==> config.mk <==
export PLATFORM = ihp-sg13g2
export DESIGN_NAME = gfx256_wbm_reader
export DESIGN_NICKNAME = d
export VERILOG_FILES = /design/src/rtl/gfx256_pkg.sv /design/src/rtl/gfx256_rr_arbiter.sv /design/src/rtl/gfx256_wbm_reader.sv
export SDC_FILE = /design/constraint.sdc
export NUM_CORES = 1
export LEC_CHECK = 0
export ABC_AREA = 1
export BUFFER_PORTS_ARGS = -buffer_cell sg13g2_buf_1
export CAP_MARGIN = 20
export CELL_PAD_IN_SITES_DETAIL_PLACEMENT = 1
export CELL_PAD_IN_SITES_GLOBAL_PLACEMENT = 1
export CORE_UTILIZATION = 34
export DETAILED_ROUTE_END_ITERATION = 10
export GPL_TIMING_DRIVEN = 0
export PLACE_DENSITY_LB_ADDON = 0.1
export SYNTH_ARGS = -nofsm -noshare
export SYNTH_HDL_FRONTEND = slang
export SYNTH_SLANG_ARGS = --single-unit
==> constraint.sdc <==
create_clock -name clk_i -period 1.4 [get_ports clk_i]
set_clock_uncertainty 0.2 [all_clocks]
set_input_delay 0.07 -clock clk_i [delete_from_list [all_inputs] [get_ports clk_i]]
set_output_delay 0.07 -clock clk_i [all_outputs]
set_load 0.005 [all_outputs]
==> src/rtl/gfx256_pkg.sv <==
// Shared types and constants for the gfx256 read-side Wishbone master.
package gfx256_pkg;

    localparam int LINE_W   = 256;  // returned line width in bits
    localparam int OFF_BITS = 5;    // byte offset bits within one 32-byte line
    localparam int TO_W     = 10;   // width of the bus timeout counter

    typedef enum logic [1:0] {
        IDLE = 2'd0,
        BUS  = 2'd1,
        DONE = 2'd2
    } state_t;

    // Line-aligned byte address (offset bits forced to zero).
    function automatic logic [31:0] line_base(input logic [31:0] addr);
        return {addr[31:OFF_BITS], {OFF_BITS{1'b0}}};
    endfunction

endpackage

==> src/rtl/gfx256_rr_arbiter.sv <==
// Combinational round-robin pick: the search starts at last_grant+1 and wraps.
module gfx256_rr_arbiter #(
    parameter int N  = 3,
    parameter int IW = (N > 1) ? $clog2(N) : 1
) (
    input  logic [N-1:0]  req,
    input  logic [IW-1:0] last_grant,
    output logic [N-1:0]  grant,
    output logic [IW-1:0] grant_idx,
    output logic          any
);

    // First requester after last_grant wins; later hits are ignored.
    always_comb begin
        int unsigned   cand;
        logic [IW-1:0] c;
        grant     = '0;
        grant_idx = '0;
        any       = 1'b0;
        cand      = 0;
        c         = '0;
        for (int k = 1; k <= N; k++) begin
            cand = (int'(last_grant) + k) % N;
            c    = IW'(cand);
            if (!any && req[c]) begin
                any       = 1'b1;
                grant[c]  = 1'b1;
                grant_idx = c;
            end
        end
    end

endmodule

==> src/rtl/gfx256_wbm_reader.sv <==
// Round-robin 256-bit line reader acting as a classic Wishbone read master.
// Optional one-line read cache enabled by defining GFX256_RDCACHE_EN.
module gfx256_wbm_reader
    import gfx256_pkg::*;
#(
    parameter int NCLIENT = 3,
    parameter int TIMEOUT = 1023
) (
    input  logic                  clk_i,
    input  logic                  rst_i,
    input  logic [NCLIENT-1:0]    req_i,
    input  logic [NCLIENT*32-1:0] addr_i,
    input  logic [NCLIENT*32-1:0] sel_i,
    output logic [NCLIENT-1:0]    ack_o,
    output logic [LINE_W-1:0]     data_o,
    output logic                  busy_o,
    output logic                  err_o,
    output logic                  m_cyc_o,
    output logic                  m_stb_o,
    output logic                  m_we_o,
    output logic [31:0]           m_adr_o,
    output logic [31:0]           m_sel_o,
    input  logic [LINE_W-1:0]     m_dat_i,
    input  logic                  m_ack_i,
    input  logic                  m_err_i,
    input  logic                  inval_i
);

    localparam int IW = (NCLIENT > 1) ? $clog2(NCLIENT) : 1;

    logic [31:0] addr_arr [NCLIENT];
    logic [31:0] sel_arr  [NCLIENT];

    // Split the flat per-client buses into indexable arrays.
    for (genvar gi = 0; gi < NCLIENT; gi++) begin : g_split
        assign addr_arr[gi] = addr_i[32*gi +: 32];
        assign sel_arr[gi]  = sel_i[32*gi +: 32];
    end

    state_t              state_reg, state_next;
    logic [IW-1:0]       last_grant_reg, last_grant_next;
    logic [IW-1:0]       grant_reg, grant_next;
    logic [31:0]         adr_reg, adr_next;
    logic [31:0]         sel_reg, sel_next;
    logic [LINE_W-1:0]   data_reg, data_next;
    logic [NCLIENT-1:0]  ack_reg, ack_next;
    logic                err_reg, err_next;
    logic [TO_W-1:0]     cnt_reg, cnt_next;
    logic                timeout_hit;

    logic [NCLIENT-1:0]  arb_grant;
    logic [IW-1:0]       arb_idx;
    logic                arb_any;

    gfx256_rr_arbiter #(
        .N  (NCLIENT),
        .IW (IW)
    ) u_arb (
        .req        (req_i),
        .last_grant (last_grant_reg),
        .grant      (arb_grant),
        .grant_idx  (arb_idx),
        .any        (arb_any)
    );

`ifdef GFX256_RDCACHE_EN
    logic                cache_valid_reg, cache_valid_next;
    logic [31:OFF_BITS]  cache_tag_reg, cache_tag_next;
    logic [LINE_W-1:0]   cache_line_reg, cache_line_next;
    logic                cache_hit;

    // Hit when the tag of the address being granted matches the held line.
    assign cache_hit = cache_valid_reg &&
                       (cache_tag_reg == addr_arr[arb_idx][31:OFF_BITS]);

    logic unused_sink;
    assign unused_sink = ^adr_reg[OFF_BITS-1:0];
`else
    logic unused_sink;
    assign unused_sink = ^{adr_reg[OFF_BITS-1:0], inval_i};
`endif

    assign timeout_hit = (cnt_reg == TO_W'(TIMEOUT - 1));

    // Next-state and datapath updates for the IDLE/BUS/DONE controller.
    always_comb begin
        state_next      = state_reg;
        last_grant_next = last_grant_reg;
        grant_next      = grant_reg;
        adr_next        = adr_reg;
        sel_next        = sel_reg;
        data_next       = data_reg;
        ack_next        = '0;
        err_next        = err_reg;
        cnt_next        = cnt_reg;
`ifdef GFX256_RDCACHE_EN
        cache_valid_next = cache_valid_reg;
        cache_tag_next   = cache_tag_reg;
        cache_line_next  = cache_line_reg;
`endif
        case (state_reg)
            IDLE: begin
                if (arb_any) begin
                    last_grant_next = arb_idx;
                    grant_next      = arb_idx;
                    adr_next        = addr_arr[arb_idx];
                    sel_next        = sel_arr[arb_idx];
                    cnt_next        = '0;
`ifdef GFX256_RDCACHE_EN
                    if (cache_hit) begin
                        data_next  = cache_line_reg;
                        ack_next   = arb_grant;
                        state_next = DONE;
                    end else begin
                        state_next = BUS;
                    end
`else
                    state_next = BUS;
`endif
                end
            end
            BUS: begin
                // Error and timeout outrank a simultaneous ack.
                if (m_err_i || timeout_hit) begin
                    data_next            = '0;
                    ack_next[grant_reg]  = 1'b1;
                    err_next             = 1'b1;
                    state_next           = DONE;
`ifdef GFX256_RDCACHE_EN
                    cache_valid_next     = 1'b0;
`endif
                end else if (m_ack_i) begin
                    data_next            = m_dat_i;
                    ack_next[grant_reg]  = 1'b1;
                    state_next           = DONE;
`ifdef GFX256_RDCACHE_EN
                    cache_valid_next     = 1'b1;
                    cache_tag_next       = adr_reg[31:OFF_BITS];
                    cache_line_next      = m_dat_i;
`endif
                end else begin
                    cnt_next = cnt_reg + 1'b1;
                end
            end
            DONE: begin
                // One dead cycle lets the acked client drop its request.
                state_next = IDLE;
                cnt_next   = '0;
            end
            default: state_next = IDLE;
        endcase
`ifdef GFX256_RDCACHE_EN
        if (inval_i) begin
            cache_valid_next = 1'b0;
        end
`endif
    end

    // State and datapath registers with synchronous active-low reset.
    always_ff @(posedge clk_i) begin
        if (!rst_i) begin
            state_reg      <= IDLE;
            last_grant_reg <= IW'(NCLIENT - 1);
            grant_reg      <= '0;
            adr_reg        <= '0;
            sel_reg        <= '0;
            data_reg       <= '0;
            ack_reg        <= '0;
            err_reg        <= 1'b0;
            cnt_reg        <= '0;
`ifdef GFX256_RDCACHE_EN
            cache_valid_reg <= 1'b0;
            cache_tag_reg   <= '0;
            cache_line_reg  <= '0;
`endif
        end else begin
            state_reg      <= state_next;
            last_grant_reg <= last_grant_next;
            grant_reg      <= grant_next;
            adr_reg        <= adr_next;
            sel_reg        <= sel_next;
            data_reg       <= data_next;
            ack_reg        <= ack_next;
            err_reg        <= err_next;
            cnt_reg        <= cnt_next;
`ifdef GFX256_RDCACHE_EN
            cache_valid_reg <= cache_valid_next;
            cache_tag_reg   <= cache_tag_next;
            cache_line_reg  <= cache_line_next;
`endif
        end
    end

    assign ack_o   = ack_reg;
    assign data_o  = data_reg;
    assign busy_o  = (state_reg != IDLE);
    assign err_o   = err_reg;
    assign m_cyc_o = (state_reg == BUS);
    assign m_stb_o = (state_reg == BUS);
    assign m_we_o  = 1'b0;
    assign m_adr_o = line_base(adr_reg);
    assign m_sel_o = sel_reg;

endmodule

==> metrics.cfg, run 1 <==
[worst_setup_path]
critical_path_required_ns=1.36
worst-setup-path-type=register to register
timing.critical_path.from_type=register
worst-endpoint-arrival_ns=1.83
category_of_the_worst_setup_path_capture_point=register
worstPathMaxFanout=8
reg2reg_setup_slack_ns=-0.47

[timing]
worst_slew_margin_rel_pct=87.7
finalHoldViolations=0
rsz0062_at_grt=yes
finalCriticalPeriod_ns=1.87
tightest_hold_margin_ns=0.00740
period_share_pct=134
finalMaxSlewViolations=0
top_achievable_clock_speed_ghz=0.535
drv_fanout=0
final_critical_path_setup_slack_ns=-0.471
total_of_endpoints_with_negative_setup_slack_in_the_final_report=332
totalNegativeSetupSlack_ns=-121.09
tightest_slew_ns=0.308

[placement]
pre_cts_slack_ns=-1.14
port_buffers=760
dp_hpwl_um=96700
dpl-instance-area_mm2=0.0415
gp_congestion=0.628
dpl.cell_count=3300

[finish]
layout_common_cells=sg13g2_buf_1, sg13g2_dlygate4sd3_1, sg13g2_nand2_1
layout.cells.most_common=sg13g2_buf_1
finalCoreUtilization_pct=62.7
filler_cell_count=5954
stdcell_count=3892
largest_reg_flops=256
area_growth_pct=82.5
share_of_post_route_cells_with_drive_strength_above_1_pct=17.1
num-nets-final=4341
post-route-cell-area_mm2=0.0577

[yosys]
post_synth_instance_area_mm2=0.0316
netlist_instances=2035
yosysTopAreaCellShare_pct=51.8
synth.ff_latch_count=334
synth.area.top_cells=sg13g2_dfrbpq_1, sg13g2_nand3_1, sg13g2_nand2_1
area_fraction_in_compound_gates_after_synthesis_pct=7.93
simple_gate_area_share_of_the_yosys_netlist_pct=31.9
synth_mux_area_share_pct=0
yosys_warnings=1
synth.yosys.seq_area_share_pct=51.8
synth_area_per_cell_um2=15.5
dominant_combinational_cell_family_by_area_after_synthesis=simple AND/OR/NAND/NOR gates
post_synth_num_cell_types=27
yosys.area.top_type=sg13g2_dfrbpq_1
synth-xor-area-share_pct=0.0919

[global_route]
grt_first_pass_wirelength_um=196000
first_global_vias=22670
grt_start_max_net_pins=9
global_route.overflow_total=0
grt.total_usage_pct=15.2
initial_antenna_violation_count=2

[routing]
drtPass1Iterations=5
wirelength_metal2_um=76000
routed_wire_length_per_instance_um=36.5
via_per_inst=5.63
remaining_drc_errors=0
finalWirelength_um=142000
metal4_routed_wirelength_um=10400
vias=21924
dr.first_iter.drc_count=1763
metal3WireLength_um=55700
drtAntennaViolNets=0

[worst_hold_path]
min_delay_path_class=primary input to register

[floorplanning]
die-height_um=340
design.portCount=784
start_util_pct=34.3
floorplan.rows=80
tap_cells=0
dieWidth_um=340
core-area_mm2=0.0920
die_area_mm2=0.115

[power_and_ir_drop]
ir_drop_mv=18.3
total_power_mw=32.3
cellPowerDensity_mw_per_mm2=560
leakage_power_nw=2300

[cts]
cts_num_sinks=334
holdBufCountCts=433
cts_root_buffer=sg13g2_buf_16
cts.path.max_buffers=3
clkSlewWorstSetupHoldPaths_ns=0.03
cts_tree=built
h_tree_levels=3
tritoncts.num_buffers=51
clock_latency_reported_for_the_late_side_of_the_worst_skew_pair_ns=0.29

[outcome]
violations=setup timing
result_of_the_run=complete, but fails checks

[job]
cap_violations=0

## path summary, 6_finish.rpt
check                                from  cells past startpoint                 endpoint
setup / recovery  cnt_reg[4]$_SDFFE_PN0P_                     16  data_o[23]$_SDFFE_PN0P_
hold / removal                    m_ack_i                      4      ack_o[1]$_SDFF_PN0_
setup reg to reg  cnt_reg[4]$_SDFFE_PN0P_                     16  data_o[23]$_SDFFE_PN0P_
hold reg to reg   data_o[24]$_SDFFE_PN0P_                      2  data_o[24]$_SDFFE_PN0P_
## critical path: stages (launching register included)
cell	delay [ns]
sg13g2_dfrbpq_2	0.19
sg13g2_nand2_2	0.05
sg13g2_nor3_2	0.12
sg13g2_nand4_1	0.20
sg13g2_nand2_2	0.09
sg13g2_nor2_2	0.07
sg13g2_nor2_2	0.09
sg13g2_buf_2	0.11
sg13g2_inv_4	0.04
sg13g2_buf_8	0.08
sg13g2_buf_16	0.07
sg13g2_buf_16	0.09
sg13g2_buf_8	0.08
sg13g2_buf_16	0.07
sg13g2_buf_16	0.07
sg13g2_nand3_1	0.05
sg13g2_o21ai_1	0.07
## synthesized netlist by cell type (all sizes together)
cell type / instances
nor2: 117
xor2: 1
tielo: 1
nand3: 363
dfrbpq: 334
nor2b: 121
inv: 88
a21oi: 44
xnor2: 1
nor3: 40
nand2: 443
nand2b: 63
buf: 183
tiehi: 1
nor4: 1
nand4: 2
o21ai: 232
## cells by family (layout without fill, tap and decap cells)
group	Yosys count	in the layout
other	2	342
XOR/XNOR	2	2
AND/OR/NAND/NOR	1150	1150
buffers and inverters	271	1788
AO/OA/AOI/OAI	276	276
flip-flops	334	334
## layout make-up
type	count	area, um^2	area share [%]
multi-input combinational	1428	13300	23.1
clock buffer	57	2590	4.48
buffer	176	3550	6.16
antenna	2	10.9	0.0189
inverter	88	513	0.890
timing repair buffer	1466	18800	32.7
clock inverter	1	7.26	0.0126
sequential	334	16400	28.4
tie	340	2470	4.28
## per-layer routing
layer / GRT usage, % / vias to the layer above / share of wire, %
Metal1: - / 10303 / -
Metal2: 38.9 / 10704 / 54
Metal3: 21.5 / 907 / 39
Metal4: 2.17 / 10 / 7.3
Metal5: 0 / - / 0.019
## report_power, final
| group | internal [mW] | switching [mW] | total, mW |
|---|---|---|---|
| Clock | 5.92 | 3.21 | 9.13 |
| Combinational | 4.96 | 3.99 | 8.94 |
| Sequential | 13.9 | 0.285 | 14.2 |
## what timing repair did
item / 4_1_cts / 5_1_grt
endpoints found under the hold margin: 316 / 2
resized for setup: 562 / 175
pin swaps: 135 / 82
endpoints found under the setup margin: 331 / 333
setup buffers: 72 / 57
Note: power is estimated with default switching activity, not from simulation.
==> run 2, diff against run 1 <==
--- a/config.mk
+++ b/config.mk
@@ -9,11 +9,12 @@
 export BUFFER_PORTS_ARGS = -buffer_cell sg13g2_buf_1
 export CAP_MARGIN = 20
 export CELL_PAD_IN_SITES_DETAIL_PLACEMENT = 1
-export CELL_PAD_IN_SITES_GLOBAL_PLACEMENT = 1
-export CORE_UTILIZATION = 34
+export CELL_PAD_IN_SITES_GLOBAL_PLACEMENT = 2
+export CORE_UTILIZATION = 28
 export DETAILED_ROUTE_END_ITERATION = 10
 export GPL_TIMING_DRIVEN = 0
 export PLACE_DENSITY_LB_ADDON = 0.1
 export SYNTH_ARGS = -nofsm -noshare
 export SYNTH_HDL_FRONTEND = slang
+export SYNTH_HIERARCHICAL = 1
 export SYNTH_SLANG_ARGS = --single-unit
==> constraint.sdc (replaced) <==
create_clock -name clk_i -period 1.4 [get_ports clk_i]
set_clock_uncertainty 0.2 [all_clocks]
set_input_delay 0.42 -clock clk_i [delete_from_list [all_inputs] [get_ports clk_i]]
set_output_delay 0.42 -clock clk_i [all_outputs]
set_load 0.005 [all_outputs]
==> metrics.cfg, run 2 <==
[worst_setup_path]
critical_path.slowest_cell=sg13g2_dfrbpq_2
worst_path_largest_cell_delay_ns=0.19
path_cells=buf_8 -> xnor2_1 -> buf_2 -> nand2_2 -> nand3_1 -> nand3_1 -> nand2_2 -> buf_8 -> nor2_2 -> buf_8 -> buf_16 -> buf_16 -> buf_16 -> buf_16 -> a21oi_2 -> a21oi_2
critical_path_required_ns=1.37
worst-endpoint-arrival_ns=1.79
timing.critical_path.from_type=register
category_of_the_worst_setup_path_capture_point=register
r2r.worst_path.cells=16
worstPathMaxFanout=8
cp_common_cell=sg13g2_buf_16
worst-setup-path-type=register to register

[cts]
cts_num_sinks=334
clock_latency_reported_for_the_late_side_of_the_worst_skew_pair_ns=0.29
tritoncts.num_buffers=51
h_tree_levels=3
cts_root_buffer=sg13g2_buf_16
cts.path.max_buffers=3
cts_tree=built
clkSlewWorstSetupHoldPaths_ns=0.03

[finish]
layout.cells.most_common=sg13g2_buf_1
share_of_post_route_cells_with_drive_strength_above_1_pct=15.9
count_of_antenna_diodes_in_the_layout=0
layout_common_cells=sg13g2_buf_1, sg13g2_nand3_1, sg13g2_tiehi
area_growth_pct=62.7
largest_reg_flops=256
finalCoreUtilization_pct=46.1
num-nets-final=3657

[timing]
tightest_slew_ns=0.332
period_share_pct=130
total_of_endpoints_with_negative_setup_slack_in_the_final_report=319
final_critical_path_setup_slack_ns=-0.419
totalNegativeSetupSlack_ns=-69.15
rsz0062_at_grt=yes
tightest_hold_margin_ns=0.0856
finalHoldViolations=0
finalCriticalPeriod_ns=1.82
finalMaxSlewViolations=0
worst_slew_margin_rel_pct=86.7
drv_fanout=0
top_achievable_clock_speed_ghz=0.550

[worst_hold_path]
min_delay_path_class=register to register
hold_path_depth=2

[routing]
drtAntennaViolNets=0
routed_wire_length_per_instance_um=36.1
remaining_drc_errors=0
via_per_inst=5.31
vias=17038
finalWirelength_um=116000
drtPass1Iterations=4
dr.first_iter.drc_count=773

[placement]
pre_cts_slack_ns=-1.31
gp_congestion=0.611
dp_hpwl_um=94200
port_buffers=760

[floorplanning]
floorplan.rows=86
start_util_pct=28.3
die_area_mm2=0.132
design.portCount=784
dieWidth_um=363
core-area_mm2=0.106
tap_cells=0
die-height_um=363

[yosys]
synth_area_per_cell_um2=16.9
post_synth_instance_area_mm2=0.0301
netlist_instances=1787
yosys_warnings=4

[power_and_ir_drop]
cellPowerDensity_mw_per_mm2=620
leakage_power_nw=3740
ir_drop_mv=15.4
total_power_mw=30.4

[global_route]
global_route.overflow_total=0
grt_first_pass_wirelength_um=160000
initial_antenna_violation_count=2
grt.total_usage_pct=11.0
first_global_vias=18768
grt_start_max_net_pins=9

[outcome]
result_of_the_run=complete, but fails checks
violations=setup timing

[job]
cap_violations=0

-- run 2: path summary, 6_finish.rpt --
kind / from / end / slack, ns
setup / recovery: last_grant_reg[0]$_SDFFE_PN0P_ / adr_reg[25]$_SDFFE_PN0P_ / -0.42
hold / removal: data_o[56]$_SDFFE_PN0P_ / data_o[56]$_SDFFE_PN0P_ / 0.09
setup reg to reg: last_grant_reg[0]$_SDFFE_PN0P_ / adr_reg[25]$_SDFFE_PN0P_ / -0.42
hold reg to reg: data_o[56]$_SDFFE_PN0P_ / data_o[56]$_SDFFE_PN0P_ / 0.09
-- run 2: repair_timing --
action | in CTS | in global routing
setup buffers | 84 | 53
resized for setup | 492 | 228
hold buffers | 0 | 0
endpoints found under the setup margin | 334 | 335
pin swaps | 192 | 186
-- run 2: metrics by stage --
step | std cells | area (um^2)
after floorplan | 2125 | 32800
after global placement | 2885 | 38400
after detailed placement | 3048 | 39500
after CTS | 3181 | 46900
after global routing | 3206 | 49000
final | 3206 | 49000
-- run 2: final cells by class --
cell class	instances	area [um^2]
Fill cell	7237	57400
Sequential cell	334	16400
Timing Repair Buffer	1037	12400
Multi-Input combinational cell	1250	11400
Buffer	160	3600
Clock buffer	57	2590
Tie cell	340	2470
Inverter	27	238
Clock inverter	1	7.26
-- run 2: worst max-delay path, delay by kind of cell, from the launching register on --
family,cells,cell delay [ns]
flops,1,0.19
simple gates,5,0.33
buf+inv,8,0.69
compound gates,2,0.12
xor+xnor,1,0.16
-- run 2: per-layer routing --
| metal | GRT usage, % | wire length (um) |
|---|---|---|
| Metal5 | 0 | 19 |
| Metal2 | 26.1 | 61000 |
| Metal3 | 18.4 | 53300 |
| Metal4 | 0.147 | 1490 |
-- run 2: where the power goes --
group          switching [mW]  internal [mW]  total, mW
clock network            3.19           5.92       9.12
registers               0.234           13.8       14.1
logic                    3.21           3.98       7.19
